The PDK used here is ASAP7 with modified .lib files: the timing, capacitance and power values were changed, while the .lef, .gds and wire RC files are unchanged. All results below are for the modified .lib, and differ from what the original PDK gives.

$ cat src/rtl/vga_timing_pkg.sv
// Shared types, default 640x480@60 timing and phase helpers for the VGA raster generator.
package vga_timing_pkg;

  localparam int COORD_W   = 11;
  localparam int MAX_TOTAL = 2048;

  localparam int DEF_H_ACTIVE = 640;
  localparam int DEF_H_FP     = 16;
  localparam int DEF_H_SYNC   = 96;
  localparam int DEF_H_BP     = 48;
  localparam int DEF_V_ACTIVE = 480;
  localparam int DEF_V_FP     = 10;
  localparam int DEF_V_SYNC   = 2;
  localparam int DEF_V_BP     = 33;
  localparam int DEF_CLK_DIV  = 4;

  typedef logic [COORD_W-1:0] vga_coord_t;

  typedef enum logic [1:0] {
    ACTIVE = 2'd0,
    FRONT  = 2'd1,
    SYNC   = 2'd2,
    BACK   = 2'd3
  } vga_phase_t;

  function automatic int calc_total(input int active, input int fp, input int sync, input int bp);
    return active + fp + sync + bp;
  endfunction

  function automatic vga_phase_t phase_of(input vga_coord_t c, input int active,
                                          input int sync_start, input int back_start);
    int ci;
    ci = int'(c);
    if (ci < active)
      return ACTIVE;
    else if (ci < sync_start)
      return FRONT;
    else if (ci < back_start)
      return SYNC;
    return BACK;
  endfunction

  // Re-decode only at the boundary closing the current phase or on wrap, so zero-width
  // segments fall straight through to the following phase.
  function automatic vga_phase_t phase_step(input vga_phase_t cur, input vga_coord_t nxt,
                                            input int active, input int sync_start,
                                            input int back_start);
    int   ni;
    logic at_end;
    ni = int'(nxt);
    case (cur)
      ACTIVE:  at_end = (ni == active);
      FRONT:   at_end = (ni == sync_start);
      SYNC:    at_end = (ni == back_start);
      default: at_end = 1'b0;
    endcase
    if (at_end || ni == 0)
      return phase_of(nxt, active, sync_start, back_start);
    return cur;
  endfunction

endpackage

$ cat src/rtl/vga_timing_gen_if.sv
// Pixel-coordinate bus: the raster source drives it, pixel generators and the sync mux consume it.
interface vga_timing_gen_if;
  import vga_timing_pkg::*;

  logic       pix_tick;
  vga_coord_t h_count;
  vga_coord_t v_count;
  logic       hsync;
  logic       vsync;
  logic       video_on;
  logic       line_start;
  logic       frame_start;
  logic [7:0] frame_count;

  modport master (
    output pix_tick, h_count, v_count, hsync, vsync, video_on,
           line_start, frame_start, frame_count
  );

  modport slave (
    input pix_tick, h_count, v_count, hsync, vsync, video_on,
          line_start, frame_start, frame_count
  );

endinterface

$ cat src/rtl/pix_tick_gen.sv
// Pixel-rate divider: counts 0..CLK_DIV-1 and strobes advance on the last count.
module pix_tick_gen #(
  parameter int CLK_DIV = 4
) (
  input  logic clk,
  input  logic reset,
  output logic advance
);

  localparam int DIV_W = (CLK_DIV > 1) ? $clog2(CLK_DIV) : 1;
  localparam logic [DIV_W-1:0] DIV_LAST = DIV_W'(CLK_DIV - 1);

  logic [DIV_W-1:0] div_q;

  always_ff @(posedge clk) begin
    if (reset)
      div_q <= '0;
    else if (div_q == DIV_LAST)
      div_q <= '0;
    else
      div_q <= div_q + 1'b1;
  end

  assign advance = (div_q == DIV_LAST);

endmodule

$ cat src/rtl/vga_timing_gen.sv
// VGA raster generator: counters, H/V phase FSMs and registered sync/video/marker outputs.
// Build option VGA_TIMING_SYNC_ALIGN_EN delays hsync/vsync/video_on by one pixel.
//   state  | meaning
//   ACTIVE | visible pixels / lines
//   FRONT  | front porch
//   SYNC   | sync pulse
//   BACK   | back porch (reset parks here)
module vga_timing_gen
  import vga_timing_pkg::*;
#(
  parameter int H_ACTIVE = DEF_H_ACTIVE,
  parameter int H_FP     = DEF_H_FP,
  parameter int H_SYNC   = DEF_H_SYNC,
  parameter int H_BP     = DEF_H_BP,
  parameter int V_ACTIVE = DEF_V_ACTIVE,
  parameter int V_FP     = DEF_V_FP,
  parameter int V_SYNC   = DEF_V_SYNC,
  parameter int V_BP     = DEF_V_BP,
  parameter int H_POL    = 0,
  parameter int V_POL    = 0,
  parameter int CLK_DIV  = DEF_CLK_DIV
) (
  input  logic             clk,
  input  logic             reset,
  vga_timing_gen_if.master vif
);

  localparam int H_TOTAL      = calc_total(H_ACTIVE, H_FP, H_SYNC, H_BP);
  localparam int V_TOTAL      = calc_total(V_ACTIVE, V_FP, V_SYNC, V_BP);
  localparam int H_SYNC_START = H_ACTIVE + H_FP;
  localparam int H_BACK_START = H_SYNC_START + H_SYNC;
  localparam int V_SYNC_START = V_ACTIVE + V_FP;
  localparam int V_BACK_START = V_SYNC_START + V_SYNC;

  localparam vga_coord_t H_LAST = vga_coord_t'(H_TOTAL - 1);
  localparam vga_coord_t V_LAST = vga_coord_t'(V_TOTAL - 1);
  localparam vga_phase_t H_PARK = phase_of(H_LAST, H_ACTIVE, H_SYNC_START, H_BACK_START);
  localparam vga_phase_t V_PARK = phase_of(V_LAST, V_ACTIVE, V_SYNC_START, V_BACK_START);
  localparam logic       H_ON   = (H_POL != 0);
  localparam logic       V_ON   = (V_POL != 0);

  if (H_TOTAL > MAX_TOTAL || V_TOTAL > MAX_TOTAL || CLK_DIV < 1) begin : g_cfg_err
    $error("vga_timing_gen: H_TOTAL/V_TOTAL above 2048 or CLK_DIV below 1");
  end

  logic       advance;
  vga_coord_t h_q, v_q, h_nxt, v_nxt;
  vga_phase_t h_state, v_state, h_ph_nxt, v_ph_nxt;
  logic       hsync_nxt, vsync_nxt, video_nxt, frame_wrap;
  logic       pix_tick_q, line_start_q, frame_start_q;
  logic       hsync_q, vsync_q, video_on_q;
  logic [7:0] frame_count_q;
`ifdef VGA_TIMING_SYNC_ALIGN_EN
  logic       hsync_d, vsync_d, video_d;
`endif

  pix_tick_gen #(.CLK_DIV(CLK_DIV)) u_pix_tick_gen (
    .clk     (clk),
    .reset   (reset),
    .advance (advance)
  );

  always_comb begin
    h_nxt = h_q + 1'b1;
    v_nxt = v_q;
    if (h_q == H_LAST) begin
      h_nxt = '0;
      v_nxt = (v_q == V_LAST) ? '0 : v_q + 1'b1;
    end
    h_ph_nxt   = phase_step(h_state, h_nxt, H_ACTIVE, H_SYNC_START, H_BACK_START);
    v_ph_nxt   = phase_step(v_state, v_nxt, V_ACTIVE, V_SYNC_START, V_BACK_START);
    hsync_nxt  = (h_ph_nxt == SYNC) ? H_ON : !H_ON;
    vsync_nxt  = (v_ph_nxt == SYNC) ? V_ON : !V_ON;
    video_nxt  = (h_ph_nxt == ACTIVE) && (v_ph_nxt == ACTIVE);
    frame_wrap = (h_nxt == '0) && (v_nxt == '0);
  end

  // Every output is decoded from the next counter values so it moves on the same edge as the counters.
  always_ff @(posedge clk) begin
    if (reset) begin
      h_q           <= H_LAST;
      v_q           <= V_LAST;
      h_state       <= H_PARK;
      v_state       <= V_PARK;
      pix_tick_q    <= 1'b0;
      line_start_q  <= 1'b0;
      frame_start_q <= 1'b0;
      frame_count_q <= '0;
      hsync_q       <= !H_ON;
      vsync_q       <= !V_ON;
      video_on_q    <= 1'b0;
`ifdef VGA_TIMING_SYNC_ALIGN_EN
      hsync_d       <= !H_ON;
      vsync_d       <= !V_ON;
      video_d       <= 1'b0;
`endif
    end else begin
      pix_tick_q    <= advance;
      line_start_q  <= 1'b0;
      frame_start_q <= 1'b0;
      if (advance) begin
        h_q           <= h_nxt;
        v_q           <= v_nxt;
        h_state       <= h_ph_nxt;
        v_state       <= v_ph_nxt;
        line_start_q  <= (h_nxt == '0);
        frame_start_q <= frame_wrap;
        if (frame_wrap)
          frame_count_q <= frame_count_q + 8'd1;
`ifdef VGA_TIMING_SYNC_ALIGN_EN
        hsync_d    <= hsync_nxt;
        vsync_d    <= vsync_nxt;
        video_d    <= video_nxt;
        hsync_q    <= hsync_d;
        vsync_q    <= vsync_d;
        video_on_q <= video_d;
`else
        hsync_q    <= hsync_nxt;
        vsync_q    <= vsync_nxt;
        video_on_q <= video_nxt;
`endif
      end
    end
  end

  assign vif.pix_tick    = pix_tick_q;
  assign vif.h_count     = h_q;
  assign vif.v_count     = v_q;
  assign vif.hsync       = hsync_q;
  assign vif.vsync       = vsync_q;
  assign vif.video_on    = video_on_q;
  assign vif.line_start  = line_start_q;
  assign vif.frame_start = frame_start_q;
  assign vif.frame_count = frame_count_q;

endmodule

$ cat src/flat_wrapper.sv
// flat-port wrapper written by rule: the top's interface ports become plain ports
module vga_timing_gen_flat import vga_timing_pkg::*;
#(
  parameter int H_ACTIVE = DEF_H_ACTIVE,
  parameter int H_FP     = DEF_H_FP,
  parameter int H_SYNC   = DEF_H_SYNC,
  parameter int H_BP     = DEF_H_BP,
  parameter int V_ACTIVE = DEF_V_ACTIVE,
  parameter int V_FP     = DEF_V_FP,
  parameter int V_SYNC   = DEF_V_SYNC,
  parameter int V_BP     = DEF_V_BP,
  parameter int H_POL    = 0,
  parameter int V_POL    = 0,
  parameter int CLK_DIV  = DEF_CLK_DIV
)
  (clk, reset, vif_pix_tick, vif_h_count, vif_v_count, vif_hsync, vif_vsync, vif_video_on, vif_line_start, vif_frame_start, vif_frame_count);
  vga_timing_gen_if vif_i ();
  input  logic clk;
  input  logic reset;
  output wire logic [$bits(vif_i.pix_tick)-1:0] vif_pix_tick;
  output wire logic [$bits(vif_i.h_count)-1:0] vif_h_count;
  output wire logic [$bits(vif_i.v_count)-1:0] vif_v_count;
  output wire logic [$bits(vif_i.hsync)-1:0] vif_hsync;
  output wire logic [$bits(vif_i.vsync)-1:0] vif_vsync;
  output wire logic [$bits(vif_i.video_on)-1:0] vif_video_on;
  output wire logic [$bits(vif_i.line_start)-1:0] vif_line_start;
  output wire logic [$bits(vif_i.frame_start)-1:0] vif_frame_start;
  output wire logic [$bits(vif_i.frame_count)-1:0] vif_frame_count;
  assign vif_pix_tick = vif_i.pix_tick;
  assign vif_h_count = vif_i.h_count;
  assign vif_v_count = vif_i.v_count;
  assign vif_hsync = vif_i.hsync;
  assign vif_vsync = vif_i.vsync;
  assign vif_video_on = vif_i.video_on;
  assign vif_line_start = vif_i.line_start;
  assign vif_frame_start = vif_i.frame_start;
  assign vif_frame_count = vif_i.frame_count;
  vga_timing_gen #(.H_ACTIVE(H_ACTIVE), .H_FP(H_FP), .H_SYNC(H_SYNC), .H_BP(H_BP), .V_ACTIVE(V_ACTIVE), .V_FP(V_FP), .V_SYNC(V_SYNC), .V_BP(V_BP), .H_POL(H_POL), .V_POL(V_POL), .CLK_DIV(CLK_DIV)) u_core (.clk(clk), .reset(reset), .vif(vif_i));
endmodule
$ cat config.mk
export PLATFORM = asap7
export DESIGN_NAME = vga_timing_gen_flat
export DESIGN_NICKNAME = d
export VERILOG_FILES = /design/src/rtl/vga_timing_pkg.sv /design/src/rtl/vga_timing_gen_if.sv /design/src/rtl/pix_tick_gen.sv /design/src/rtl/vga_timing_gen.sv /design/src/flat_wrapper.sv
export SDC_FILE = /design/constraint.sdc
export NUM_CORES = 1
export LEC_CHECK = 0
export BUFFER_PORTS_ARGS = -buffer_cell BUFx2_ASAP7_75t_R
export CORE_MARGIN = 2
export CORE_UTILIZATION = 60
export CORNER = TC
export DETAILED_ROUTE_END_ITERATION = 12
export PLACE_DENSITY_LB_ADDON = 0.3
export SLEW_MARGIN = 20
export SYNTH_ARGS = -nofsm -noshare
export SYNTH_HDL_FRONTEND = slang
export SYNTH_SLANG_ARGS = --single-unit
export TC_NLDM_LIB_FILES = /design/modified/asap7sc7p5t_AO_RVT_TT_nldm_211120.lib /design/modified/asap7sc7p5t_INVBUF_RVT_TT_nldm_220122.lib /design/modified/asap7sc7p5t_OA_RVT_TT_nldm_211120.lib /design/modified/asap7sc7p5t_SIMPLE_RVT_TT_nldm_211120.lib /design/modified/asap7sc7p5t_SEQ_RVT_TT_nldm_220123.lib
$ cat constraint.sdc
# times in ps, capacitances in fF
create_clock -name clk -period 870 [get_ports clk]
set_input_delay 43.5 -clock clk [delete_from_list [all_inputs] [get_ports clk]]
set_output_delay 43.5 -clock clk [all_outputs]
set_load 3 [all_outputs]
$ cat asap7_excerpts/config.mk
# Some lines of asap7/config.mk
# A value set with ?= is a default, which the design's own settings replace.
export DONT_USE_CELLS          = *x1p*_ASAP7* *xp*_ASAP7*
export DONT_USE_CELLS          += SDF* ICG*
export PLACE_DENSITY ?= 0.60
export MIN_ROUTING_LAYER       ?= M2
export MIN_CLK_ROUTING_LAYER   ?= M4
export MAX_ROUTING_LAYER       ?= M7
$ cat asap7_excerpts/tech.lef
# Some lines of asap7/lef/asap7_tech_1x_201209.lef
LAYER M1
  TYPE ROUTING ;
  DIRECTION VERTICAL ;
  PITCH 0.036 ;
  WIDTH 0.018 ;
END M1
LAYER M2
  TYPE ROUTING ;
  DIRECTION HORIZONTAL ;
  WIDTH 0.018 ;
  PITCH 0.045 0.036 ;
END M2
LAYER M3
  TYPE ROUTING ;
  DIRECTION VERTICAL ;
  PITCH 0.036 ;
  WIDTH 0.018 ;
END M3
LAYER M4
  TYPE ROUTING ;
  DIRECTION HORIZONTAL ;
  PITCH 0.048 ;
  WIDTH 0.024 ;
END M4
LAYER M5
  TYPE ROUTING ;
  DIRECTION VERTICAL ;
  PITCH 0.048 ;
  WIDTH 0.024 ;
END M5
LAYER M6
  TYPE ROUTING ;
  DIRECTION HORIZONTAL ;
  PITCH 0.064 ;
  WIDTH 0.032 ;
END M6
LAYER M7
  TYPE ROUTING ;
  DIRECTION VERTICAL ;
  PITCH 0.064 ;
  WIDTH 0.032 ;
  TYPE ROUTING ;
  DIRECTION VERTICAL ;
END M7
# Some lines of asap7/lef/asap7sc7p5t_28_R_1x_220121a.lef
SITE asap7sc7p5t
  CLASS CORE ;
  SIZE 0.054 BY 0.270 ;
END asap7sc7p5t
$ cat asap7_excerpts/setRC.tcl
# Some lines of asap7/setRC.tcl
# Resistance in kohm and capacitance in fF, per um of wire. Final timing uses extracted values instead.
set_layer_rc -layer M2 -resistance 4.62311E-02 -capacitance 1.84542E-01
set_layer_rc -layer M3 -resistance 3.63251E-02 -capacitance 1.53955E-01
set_layer_rc -layer M4 -resistance 2.03083E-02 -capacitance 1.89434E-01
set_layer_rc -layer M5 -resistance 1.93005E-02 -capacitance 1.71593E-01
set_layer_rc -layer M6 -resistance 1.18619E-02 -capacitance 1.76146E-01
set_layer_rc -layer M7 -resistance 1.25311E-02 -capacitance 1.47030E-01
set_wire_rc -signal -resistance 3.23151E-02 -capacitance 1.73323E-01
set_wire_rc -clock -resistance 5.13971E-02 -capacitance 1.44549E-01
$ cat asap7_excerpts/modified/cells.lib
/* modified .lib (not the original values) */
/* Excerpt of the modified library that the flow read. It holds, for a selection of cell families,
   the type with the most total area after synthesis of the first run. Some cells of the worst setup
   path after synthesis of the first run are included. Some of that path's arcs have their delay
   table, with only the index points near the path's slews and loads. Where several tables fit an
   arc's edges, the slowest sets its delay; tables that set no delay on this path are left out. The
   other tables are samples, cut to their first index points. All files have the units and
   conditions of the first. Other cells, attributes and tables are omitted. */
/* /design/modified/asap7sc7p5t_AO_RVT_TT_nldm_211120.lib (modified) */
library (asap7sc7p5t_AO_RVT_TT_nldm_211120) {
  delay_model : table_lookup;
  capacitive_load_unit (1,ff);
  leakage_power_unit : "1pW";
  time_unit : "1ps";
  voltage_unit : "1V";
  nom_voltage : 0.7;
  lu_table_template (delay_template_7x7_x1) {
    variable_1 : input_net_transition;
    variable_2 : total_output_net_capacitance;
  }
  cell (AO21x1_ASAP7_75t_R) {
    area : 0.08748;
    leakage_power () {
      value : 215.973;
    }
    pin (Y) {
      direction : output;
      function : "(A1 * A2) + (B)";
    }
    pin (A1) {
      direction : input;
      capacitance : 0.489302;
    }
    pin (A2) {
      direction : input;
      capacitance : 0.501618;
    }
    pin (B) {
      direction : input;
      capacitance : 0.502249;
    }
  }
  cell (AO221x1_ASAP7_75t_R) {
    area : 0.1458;
    pin (Y) {
      direction : output;
      function : "(A1 * A2) + (B1 * B2) + (C)";
      timing () {
        related_pin : "A1";
        timing_sense : positive_unate;
        timing_type : combinational;
        when : "(A2 * B1 * !B2 * !C)";
        cell_fall (delay_template_7x7_x1) {
          index_1 ("5, 10, 20, 40");
          index_2 ("0.72, 1.44");
          values ( \
            "38.0233, 42.7297", \
            "39.6099, 44.3234", \
            "42.3286, 47.0628", \
            "47.1957, 51.9704" \
          );
        }
      }
    }
    pin (A1) {
      direction : input;
      capacitance : 0.415281;
    }
    pin (A2) {
      direction : input;
      capacitance : 0.385093;
    }
    pin (B1) {
      direction : input;
      capacitance : 0.455696;
    }
    pin (B2) {
      direction : input;
      capacitance : 0.42676;
    }
    pin (C) {
      direction : input;
      capacitance : 0.423859;
    }
  }
}
/* /design/modified/asap7sc7p5t_INVBUF_RVT_TT_nldm_220122.lib (modified) */
library (asap7sc7p5t_INVBUF_RVT_TT_nldm_211120) {
  lu_table_template (delay_template_7x7_x1) {
    variable_1 : input_net_transition;
    variable_2 : total_output_net_capacitance;
  }
  power_lut_template (power_template_7x7_x1) {
    variable_1 : input_transition_time;
    variable_2 : total_output_net_capacitance;
  }
  cell (BUFx2_ASAP7_75t_R) {
    area : 0.0729;
    leakage_power () {
      value : 174.625;
    }
    pin (Y) {
      direction : output;
      function : "A";
      internal_power () {
        related_pin : "A";
        rise_power (power_template_7x7_x1) {
          index_1 ("5, 10, 20");
          index_2 ("1.44, 2.88");
          values ( \
            "0.205076, 0.214883", \
            "0.200775, 0.209767", \
            "0.191822, 0.197563" \
          );
        }
      }
    }
    pin (A) {
      direction : input;
      capacitance : 0.416738;
    }
  }
  cell (BUFx6f_ASAP7_75t_R) {
    area : 0.1458;
    pin (Y) {
      direction : output;
      function : "A";
      timing () {
        related_pin : "A";
        timing_sense : positive_unate;
        timing_type : combinational;
        cell_fall (delay_template_7x7_x1) {
          index_1 ("5, 10, 20");
          index_2 ("2.88, 5.76");
          values ( \
            "17.5999, 20.0958", \
            "19.6312, 22.1292", \
            "23.599, 26.0616" \
          );
        }
      }
    }
    pin (A) {
      direction : input;
      capacitance : 0.938239;
    }
  }
  cell (INVx1_ASAP7_75t_R) {
    area : 0.04374;
    leakage_power () {
      value : 62.9253;
    }
    pin (Y) {
      direction : output;
      function : "!A";
      timing () {
        related_pin : "A";
        timing_sense : negative_unate;
        timing_type : combinational;
        cell_rise (delay_template_7x7_x1) {
          index_1 ("5, 10");
          index_2 ("0.72, 1.44, 2.88");
          values ( \
            "8.21951, 11.7111, 18.5348", \
            "10.3522, 13.8229, 20.6024" \
          );
        }
      }
    }
    pin (A) {
      direction : input;
      capacitance : 0.51454;
    }
  }
}
/* /design/modified/asap7sc7p5t_OA_RVT_TT_nldm_211120.lib (modified) */
library (asap7sc7p5t_OA_RVT_TT_nldm_211120) {
  lu_table_template (delay_template_7x7_x1) {
    variable_1 : input_net_transition;
    variable_2 : total_output_net_capacitance;
  }
  cell (OAI21x1_ASAP7_75t_R) {
    area : 0.11664;
    leakage_power () {
      value : 161.098;
    }
    pin (Y) {
      direction : output;
      function : "(!A1 * !A2) + (!B)";
      timing () {
        related_pin : "A2";
        timing_sense : negative_unate;
        timing_type : combinational;
        cell_rise (delay_template_7x7_x1) {
          index_1 ("10, 20");
          index_2 ("0.72, 1.44");
          values ( \
            "14.7305, 18.314", \
            "17.8395, 21.683" \
          );
        }
      }
    }
    pin (A1) {
      direction : input;
      capacitance : 1.05678;
    }
    pin (A2) {
      direction : input;
      capacitance : 0.904872;
    }
    pin (B) {
      direction : input;
      capacitance : 1.18816;
    }
  }
}
/* /design/modified/asap7sc7p5t_SIMPLE_RVT_TT_nldm_211120.lib (modified) */
library (asap7sc7p5t_SIMPLE_RVT_TT_nldm_211120) {
  lu_table_template (delay_template_7x7_x1) {
    variable_1 : input_net_transition;
    variable_2 : total_output_net_capacitance;
  }
  power_lut_template (power_template_7x7_x1) {
    variable_1 : input_transition_time;
    variable_2 : total_output_net_capacitance;
  }
  cell (AND2x2_ASAP7_75t_R) {
    area : 0.08748;
    leakage_power () {
      value : 215.692;
    }
    pin (Y) {
      direction : output;
      function : "(A * B)";
      timing () {
        related_pin : "A";
        timing_sense : positive_unate;
        timing_type : combinational;
        cell_rise (delay_template_7x7_x1) {
          index_1 ("5, 10");
          index_2 ("1.44, 2.88, 5.76");
          values ( \
            "21.3875, 25.3314, 32.1834", \
            "22.7207, 26.6527, 33.5311" \
          );
        }
      }
    }
    pin (A) {
      direction : input;
      capacitance : 0.338328;
    }
    pin (B) {
      direction : input;
      capacitance : 0.368425;
    }
  }
  cell (NAND2x1_ASAP7_75t_R) {
    area : 0.08748;
    leakage_power () {
      value : 164.224;
    }
    pin (Y) {
      direction : output;
      function : "(!A) + (!B)";
      timing () {
        related_pin : "A";
        timing_sense : negative_unate;
        timing_type : combinational;
        cell_rise (delay_template_7x7_x1) {
          index_1 ("5, 10, 20");
          index_2 ("0.72, 1.44, 2.88");
          values ( \
            "12.8676, 16.5432, 23.7123", \
            "14.9947, 18.791, 25.9361", \
            "19.5309, 23.2556, 30.4892" \
          );
        }
      }
    }
    pin (A) {
      direction : input;
      capacitance : 0.960478;
    }
    pin (B) {
      direction : input;
      capacitance : 0.960621;
    }
  }
  cell (NOR2x1_ASAP7_75t_R) {
    area : 0.08748;
    leakage_power () {
      value : 163.305;
    }
    pin (Y) {
      direction : output;
      function : "(!A * !B)";
      timing () {
        related_pin : "A";
        timing_sense : negative_unate;
        timing_type : combinational;
        cell_rise (delay_template_7x7_x1) {
          index_1 ("5, 10");
          index_2 ("0.72, 1.44, 2.88");
          values ( \
            "10.0658, 13.1087, 19.1032", \
            "11.6966, 14.7635, 20.7891" \
          );
        }
      }
    }
    pin (A) {
      direction : input;
      capacitance : 0.700952;
    }
    pin (B) {
      direction : input;
      capacitance : 0.712026;
    }
  }
  cell (OR3x1_ASAP7_75t_R) {
    area : 0.08748;
    leakage_power () {
      value : 142.253;
    }
    pin (Y) {
      direction : output;
      function : "(A) + (B) + (C)";
      internal_power () {
        related_pin : "C";
        rise_power (power_template_7x7_x1) {
          index_1 ("5, 10, 20");
          index_2 ("0.72, 1.44, 2.88");
          values ( \
            "0.121714, 0.126806, 0.1312", \
            "0.117226, 0.122224, 0.127415", \
            "0.112555, 0.116463, 0.120734" \
          );
        }
      }
    }
    pin (A) {
      direction : input;
      capacitance : 0.419971;
    }
    pin (B) {
      direction : input;
      capacitance : 0.392674;
    }
    pin (C) {
      direction : input;
      capacitance : 0.392877;
    }
  }
  cell (OR3x2_ASAP7_75t_R) {
    area : 0.10206;
    pin (Y) {
      direction : output;
      function : "(A) + (B) + (C)";
      timing () {
        related_pin : "A";
        timing_sense : positive_unate;
        timing_type : combinational;
        cell_fall (delay_template_7x7_x1) {
          index_1 ("10, 20");
          index_2 ("1.44, 2.88, 5.76");
          values ( \
            "38.1523, 42.8386, 50.3218", \
            "41.0853, 45.7669, 53.255" \
          );
        }
      }
    }
    pin (A) {
      direction : input;
      capacitance : 0.419937;
    }
    pin (B) {
      direction : input;
      capacitance : 0.39129;
    }
    pin (C) {
      direction : input;
      capacitance : 0.412134;
    }
  }
  cell (XNOR2x2_ASAP7_75t_R) {
    area : 0.16038;
    leakage_power () {
      value : 385.555;
    }
    pin (Y) {
      direction : output;
      function : "(A * B) + (!A * !B)";
      timing () {
        related_pin : "A";
        timing_sense : positive_unate;
        timing_type : combinational;
        when : "B";
        cell_rise (delay_template_7x7_x1) {
          index_1 ("5, 10");
          index_2 ("1.44, 2.88, 5.76");
          values ( \
            "24.3551, 28.4654, 35.524", \
            "25.6392, 29.7489, 36.809" \
          );
        }
      }
    }
    pin (A) {
      direction : input;
      capacitance : 0.81703;
    }
    pin (B) {
      direction : input;
      capacitance : 0.789892;
    }
  }
}
/* /design/modified/asap7sc7p5t_SEQ_RVT_TT_nldm_220123.lib (modified) */
library (asap7sc7p5t_SEQ_RVT_TT_nldm_220123) {
  lu_table_template (delay_template_7x7) {
    variable_1 : input_net_transition;
    variable_2 : total_output_net_capacitance;
  }
  power_lut_template (passive_power_template_7x1) {
    variable_1 : input_transition_time;
  }
  cell (DFFHQNx1_ASAP7_75t_R) {
    area : 0.2916;
    leakage_power () {
      value : 335.416;
    }
    pin (QN) {
      direction : output;
      function : "IQN";
      timing () {
        related_pin : "CLK";
        timing_sense : non_unate;
        timing_type : rising_edge;
        cell_fall (delay_template_7x7) {
          index_1 ("5, 10");
          index_2 ("0.72, 1.44");
          values ( \
            "37.2251, 41.5159", \
            "38.6509, 42.9405" \
          );
        }
      }
    }
    pin (CLK) {
      direction : input;
      capacitance : 0.422515;
      internal_power () {
        when : "(!D * !QN)";
        fall_power (passive_power_template_7x1) {
          index_1 ("5, 10");
          values ( \
            "0.522192, 0.519069" \
          );
        }
      }
    }
    pin (D) {
      direction : input;
      capacitance : 0.497352;
    }
    ff (IQN,IQNN) {
      clocked_on : "CLK";
      next_state : "!D";
    }
  }
}
Results with the modified .lib:
* Cells and area after synthesis of the first run, for the excerpt's cell types
Instances and area:
- DFFHQNx1 | number 42, area 12.247 um^2
- OR3x1 | number 26, area 2.274 um^2
- BUFx2 | number 27, area 1.968 um^2
- INVx1 | number 45, area 1.968 um^2
- AO21x1 | number 22, area 1.925 um^2
- XNOR2x2 | number 12, area 1.925 um^2
- NAND2x1 | number 20, area 1.750 um^2
- OAI21x1 | number 14, area 1.633 um^2
- AND2x2 | number 15, area 1.312 um^2
- NOR2x1 | number 11, area 0.962 um^2
- AO221x1 | number 2, area 0.292 um^2
- BUFx6f | number 2, area 0.292 um^2
- OR3x2 | number 1, area 0.102 um^2
- types not in the excerpt (20) | number 96, area 11.154 um^2
- all cells | number 335, area 39.803 um^2

* Worst setup path after synthesis of the first run, arc by arc
Ideal clock, no wire load.
Launch: path kind flip-flop to flip-flop, clock arrival at the launching flip-flop 0.0 ps
Arc by arc:
- DFFHQNx1 | arc CLK -> QN, edge in and out rise -> fall, input slew 0.0 ps, fanout 1, output load 0.94 fF, cell delay 37.1 ps, output arrival 37.1 ps
- BUFx6f | arc A -> Y, edge in and out fall -> fall, input slew 16.9 ps, fanout 6, output load 3.33 fF, cell delay 22.8 ps, output arrival 59.9 ps
- OR5x1 | arc E -> Y, edge in and out fall -> fall, input slew 9.5 ps, fanout 1, output load 0.49 fF, cell delay 50.8 ps, output arrival 110.7 ps
- BUFx3 | arc A -> Y, edge in and out fall -> fall, input slew 16.4 ps, fanout 9, output load 3.70 fF, cell delay 26.6 ps, output arrival 137.3 ps
- OR4x1 | arc A -> Y, edge in and out fall -> fall, input slew 14.5 ps, fanout 1, output load 0.49 fF, cell delay 36.5 ps, output arrival 173.8 ps
- BUFx3 | arc A -> Y, edge in and out fall -> fall, input slew 14.2 ps, fanout 7, output load 4.22 fF, cell delay 26.5 ps, output arrival 200.3 ps
- OR3x2 | arc A -> Y, edge in and out fall -> fall, input slew 15.8 ps, fanout 6, output load 3.33 fF, cell delay 45.7 ps, output arrival 246.0 ps
- AO21x1 | arc A2 -> Y, edge in and out fall -> fall, input slew 23.9 ps, fanout 2, output load 0.86 fF, cell delay 32.8 ps, output arrival 278.8 ps
- AO221x1 | arc A1 -> Y, edge in and out fall -> fall, input slew 15.1 ps, fanout 3, output load 1.13 fF, cell delay 43.7 ps, output arrival 322.5 ps
- OR5x1 | arc D -> Y, edge in and out fall -> fall, input slew 19.9 ps, fanout 4, output load 2.41 fF, cell delay 64.7 ps, output arrival 387.2 ps
- OR2x2 | arc B -> Y, edge in and out fall -> fall, input slew 32.0 ps, fanout 1, output load 0.94 fF, cell delay 33.5 ps, output arrival 420.7 ps
- BUFx6f | arc A -> Y, edge in and out fall -> fall, input slew 11.4 ps, fanout 6, output load 3.88 fF, cell delay 21.0 ps, output arrival 441.8 ps
- OAI21x1 | arc A2 -> Y, edge in and out fall -> rise, input slew 10.1 ps, fanout 1, output load 0.37 fF, cell delay 13.0 ps, output arrival 454.8 ps
- OA211x2 | arc B -> Y, edge in and out rise -> rise, input slew 19.1 ps, fanout 1, output load 0.42 fF, cell delay 34.5 ps, output arrival 489.3 ps
- BUFx2 | arc A -> Y, edge in and out rise -> rise, input slew 12.6 ps, fanout 1, output load 0.50 fF, cell delay 19.6 ps, output arrival 508.9 ps
End of the path: data arrival time 508.9 ps, data required time 857.1 ps, path slack 348.2 ps

Results with the modified .lib:
==> out/results.ini, run 1 <==
[placed_design]
placedInstanceArea_um2 = 41.6
place_ws_ps = 339
dp_hpwl_um = 588
place_congestion = 0.602
numPortBuffers = 37

[floorplanning]
fp-row-count = 29
die_area_um2 = 147
core_um2 = 63.0
initial_core_util_pct = 63.2
die_x_um = 12.1
die_h_um = 12.1
ioPinCount = 38

[routing]
drc = 0
wl_per_cell_um = 1.88
wl_um = 763
drt_iter0_drc = 90
num_vias = 2925
viasPerCell = 7.22
ant_nets = 0
firstDrtPassIters = 4

[clocking]
hold_buffers = 0
clockBufferDepth = 2
htreeDepth = 2
cts-buffers-inserted = 5
path_clk_slew_ps = 40
cts_resized = 0
ctsRootBufferMaster = BUFx2
cts_sinks = 42
clk_latency_ps = 58
cts_tree = built
postCtsSetupBuffers = 0

[sta]
finalSetupViolCount = 0
max_slew_margin_pct = 50.0
finClkSkew_ps = 5.49
fin_ws_ps = 325
tightest_slew_ps = 160
fmax_mhz = 1840
finalMaxSlewViolations = 0
post-route-period-util_pct = 62.6
hold_viol = 0
rsz0062_at_grt = no
tns_ps = 0
min_period_ps = 545

[logic_synthesis]
synth_cell_types = 33
syn_avg_cell_area_um2 = 0.119
netlist_top_cells_area = DFFHQNx1 31%, OR3x1 5.7%, BUFx2 4.9%
netlist_instances = 335
syn_area_um2 = 39.8
synth_seq_area_share_pct = 30.8
async_flop_share_pct = 0
ys_warn_count = 1
syn-num-nets = 337
synth_common_cells = 45 x INVx1, 42 x DFFHQNx1, 27 x BUFx2, 26 x OR3x1, 22 x AO21x1
synth_top_flop_cell = DFFHQNx1
synth_seq_cells = 42
synth.top_cell.area_share_pct = 30.8
yosysMostFrequentCell = INVx1
synth.largest_area_cell = DFFHQNx1

[global_routing]
grt.total_usage_pct = 6.06
grt_pass1_wl_um = 1210
grt_pass1_vias = 2562
grt_max_degree = 24
grt-ovfl-total = 0

[setup_path]
worst-setup-path-type = reg2reg
rr_worst_depth = 9
worstReg2RegStart = u_core.vif.h_count[4]
reg2reg_to = u_core.vif.frame_count[6]
r2r_slack_ps = 325
startpoint_type = flip-flop
cp_max_fo = 11
cp-startpoint = u_core.vif.h_count[4]
critPathCaptureType = flip-flop
arrival_ps = 590
required_ps = 915

[power_and_ir_drop]
ir_worst_vdd_mv = 0.875
power_leakage_nw = 58.3
p_per_area_nw_per_um2 = 3490

[worst_hold_path]
min_to = u_core.vif.frame_count[6]
hp-start = reset
hold_depth = 2
worstHoldPathType = in2reg

[final_layout]
n_antenna_cell = 0
layout.nets = 348
drive_above_1_share_pct = 32.3
finalInstanceArea_um2 = 42.5
syn2layout_area_growth_pct = 6.70
post-route-util_pct = 67.4

[run]
drv_cap = 0

[outcome]
status = completed

-- layer usage --
metal	part of all wire (%)	global-route usage, %	vias up	routed length (um)
M4	10	2.19	23	79
M1	-	-	1162	-
M6	0	0	0	0
M2	40	14.0	1553	304
M3	48	11.9	187	363
M7	0	0	-	0
M5	2.0	1.21	0	15
-- where the power goes --
| group | leakage (nW) | switching, mW | internal, mW |
|---|---|---|---|
| logic | 43.5 | 0.0246 | 0.0286 |
| clock network | 1.40 | 0.0167 | 0.0208 |
| registers | 13.3 | 0.00288 | 0.0544 |
| total | 58.3 | 0.0442 | 0.104 |
-- critical path, cell delays in order (launching register included) --
cell	delay [ps]
DFFHQNx1	61
OR5x1	80
OR5x1	92
OR3x1	47
XNOR2x2	31
AO221x1	46
OR5x1	68
OR2x2	45
OR3x1	40
AOI211x1	20
-- flip-flops by register name, indices dropped and copies added, names as in the netlist, 2 cells and up --
name	count
u_core.vif.h_count	11
u_core.vif.v_count	11
u_core.vif.frame_count	8
u_core.h_state	2
u_core.u_pix_tick_gen.div_q	2
u_core.v_state	2
-- cells by family after synthesis --
kind of cell	count (synthesis)	share of synthesized area (%)
xor+xnor	13	5.24
simple gates	126	30.2
buf+inv	78	11.5
flops	42	30.8
compound gates	76	22.3
-- cell type report --
type | instances | area, um2
multi-input combinational | 215 | 23.0
fill | 365 | 20.5
sequential | 42 | 12.2
timing repair buffer | 37 | 2.70
inverter | 45 | 1.97
tap | 58 | 1.69
clock buffer | 8 | 0.889
-- layout by cell type, fill, tap and decap left out, drive strengths merged, types with 8 or more instances in the layout --
cell type and count:
INV 45, BUF 45, DFFHQN 42, OR3 27, AO21 22, NAND2 20, AND2 15, OR2 14
OAI21 14, XNOR2 12, NOR2 11, OA211 11, OR5 10, OR4 9, OA21 8
-- worst max-delay path by stage --
stage               slack (ps)                        end  cells after the start
floorplan                  348  u_core.vif.frame_count[4]                     14
global placement           347  u_core.vif.frame_count[6]                      9
detailed placement         339  u_core.vif.frame_count[6]                      9
CTS                        328  u_core.vif.frame_count[6]                      9
global route               311  u_core.vif.frame_count[6]                      9
finish                     325  u_core.vif.frame_count[6]                      9
-- metrics by stage --
stage          total power, mW  std cells  hold slack [ps]
3_3_place_gp             0.112        397             46.1
3_5_place_dp             0.112        397             46.6
6_report                 0.148        405             22.3
5_1_grt                  0.152        405             22.6
2_1_floorplan            0.109        335             45.0
4_1_cts                  0.148        405             23.8
No activity file was read; power rests on OpenSTA's default activity.
==> inputs of run 2 (changes only) <==
Settings changed: CORE_UTILIZATION 60 to 53.
Clock period 870 ps to 490 ps, I/O delays scaled along.
Results with the modified .lib:
==> out/results.ini, run 2 (same netlist as run 1, synthesis figures left out) <==
[outcome]
status = completed

[sta]
finClkSkew_ps = 5.71
fin_ws_ps = 3.12
rsz0062_at_grt = yes
max_slew_margin_pct = 51.7
finalSetupViolCount = 0
min_period_ps = 487
tightest_slew_ps = 155
post-route-period-util_pct = 99.4
hold_viol = 0
finalMaxSlewViolations = 0
fmax_mhz = 2050

[setup_path]
cp_max_fo = 7
cp_cell_sequence = OR5x1 > OR5x1 > OR3x1 > XNOR2x2 > AO221x1 > OR5x1 > OR2x6 > OR3x1 > AOI211x1
worstReg2RegStart = u_core.vif.h_count[0]
arrival_ps = 532
cpLargestDelayFamily = simple AND/OR/NAND/NOR gates
critPathBufInv = 0
cp_slowest_stage_delay_ps = 81
critPathCaptureType = flip-flop
r2r_slack_ps = 3
required_ps = 535
startpoint_type = flip-flop
cp_common_cell = OR5x1
slowest_stage = OR5x1
reg2reg_to = u_core.vif.frame_count[6]
worst-setup-path-type = reg2reg
rr_worst_depth = 9

[clocking]
cts_tree = built
clockBufferDepth = 2
path_clk_slew_ps = 43
hold_buffers = 0
clk_latency_ps = 59
ctsRootBufferMaster = BUFx2
cts_sinks = 42
cts-buffers-inserted = 5
htreeDepth = 2

[floorplanning]
fp-row-count = 31
die_h_um = 12.7
core_um2 = 71.9
die_area_um2 = 160
die_x_um = 12.7
initial_core_util_pct = 55.4
ioPinCount = 38

[routing]
ant_nets = 0
wl_m3_um = 395
wl_per_cell_um = 1.92
firstDrtPassIters = 2
m2Wirelength_um = 317
wl_um = 819
viasPerCell = 7.04
wl_m4_um = 85
drt_iter0_drc = 74
drc = 0
num_vias = 3000

[worst_hold_path]
hp-start = reset
min_to = u_core.vif.h_count[10]
worstHoldPathType = in2reg
hold_depth = 2

[power_and_ir_drop]
switching_share_pct = 32.3
power_frac_comb_pct = 40.8
p_switching_uw = 81.8
p_per_area_nw_per_um2 = 5750
clkPwrFrac_pct = 19.8
p_int_uw = 171
power_leakage_nw = 62.4
ir_worst_vdd_mv = 1.55
p_seq_share_pct = 39.4

[global_routing]
grt.total_usage_pct = 6.02
grt_pass1_wl_um = 1300
grt_pass1_vias = 2734
grt-ovfl-total = 0
grt_max_degree = 24

[final_layout]
nFillCells = 409
final_common_cell = INVx1
drive_above_1_share_pct = 36.3
syn2layout_area_growth_pct = 10.7
mostFrequentLayoutCells = 45 x INVx1, 42 x BUFx2, 42 x DFFHQNx1
n_antenna_cell = 0
post-route-util_pct = 61.3
layout.nets = 365

[placed_design]
numPortBuffers = 37
dp_hpwl_um = 632
place_ws_ps = 10.7
place_congestion = 0.610

[run]
drv_cap = 0

## run 2: cell types whose count changed in the layout (fill, tap and decap cells not counted)
cell | previous run | this run
BUFx16f | 1 | 0
AO21x1 | 22 | 20
BUFx6f | 0 | 1
INVx3 | 0 | 1
NOR2x1 | 11 | 10
NOR2x2 | 0 | 1
BUFx4 | 2 | 1
OR2x6 | 0 | 1
OR2x2 | 14 | 13
AO21x2 | 0 | 2
INVx5 | 0 | 1
BUFx3 | 0 | 16
## run 2: worst max path at each step
| stage | from | end | slack (ps) | cells after the start |
|---|---|---|---|---|
| finish | u_core.vif.h_count[0] | u_core.vif.frame_count[6] | 3 | 9 |
| CTS | u_core.vif.h_count[1] | u_core.vif.video_on | 4 | 9 |
| global placement | u_core.vif.h_count[1] | u_core.vif.video_on | 16 | 9 |
| detailed placement | u_core.vif.h_count[1] | u_core.vif.video_on | 11 | 9 |
| floorplan | u_core.vif.h_count[4] | u_core.vif.frame_count[4] | -28 | 14 |
| global route | u_core.vif.h_count[0] | u_core.vif.frame_count[6] | -12 | 9 |
## run 2: area by class of cell
| class | instances | area, um2 | area share (%) |
|---|---|---|---|
| flip-flops and latches | 42 | 12.2 | 27.8 |
| repair buffers | 54 | 4.24 | 9.63 |
| inverters | 45 | 1.97 | 4.47 |
| well taps | 62 | 1.81 | 4.10 |
| clock inverters | 2 | 0.175 | 0.397 |
| clock buffers | 6 | 0.467 | 1.06 |
| multi-input cells | 215 | 23.2 | 52.5 |
## run 2: worst reg2reg max path: cells and delay by family, from the launching register on
| family | cells | stage delay, ps |
|---|---|---|
| DFF | 1 | 48 |
| xor gates and xnor gates | 1 | 31 |
| AOI/OAI and AO/OA | 2 | 67 |
| and+or+nand+nor | 6 | 328 |
## run 2: what timing repair did
item	in CTS	in global routing
endpoints found under the setup margin	0	2
resized for setup	0	5
setup buffers	0	2
## run 2: power by group through the flow
stage	Sequential (mW)	Clock (mW)	Combinational, mW
floorplan	0.103	0	0.0898
global placement	0.104	0	0.101
detailed placement	0.104	0	0.101
CTS	0.0998	0.0506	0.102
global route	0.100	0.0532	0.107
finish	0.0998	0.0502	0.103
## run 2: per-layer routing
layer / share of wire (%) / vias to the layer above / track usage [%]
M7: 0 / - / 0
M6: 0 / 0 / 0
M5: 2.6 / 0 / 1.25
M4: 10 / 29 / 2.44
M3: 48 / 175 / 12.0
M2: 39 / 1600 / 13.5
M1: - / 1196 / -
## run 2: stage by stage
step | total power [mW] | TNS, ps | instances | area, um2 | hold slack [ps]
final | 0.253 | 0 | 426 | 44.1 | 6.28
after global routing | 0.261 | -30.0 | 426 | 44.1 | 4.82
after CTS | 0.252 | 0 | 424 | 43.7 | 4.40
after detailed placement | 0.205 | 0 | 416 | 43.0 | 47.1
after global placement | 0.205 | 0 | 416 | 43.0 | 46.6
after floorplan | 0.193 | -109 | 335 | 39.8 | 45.0
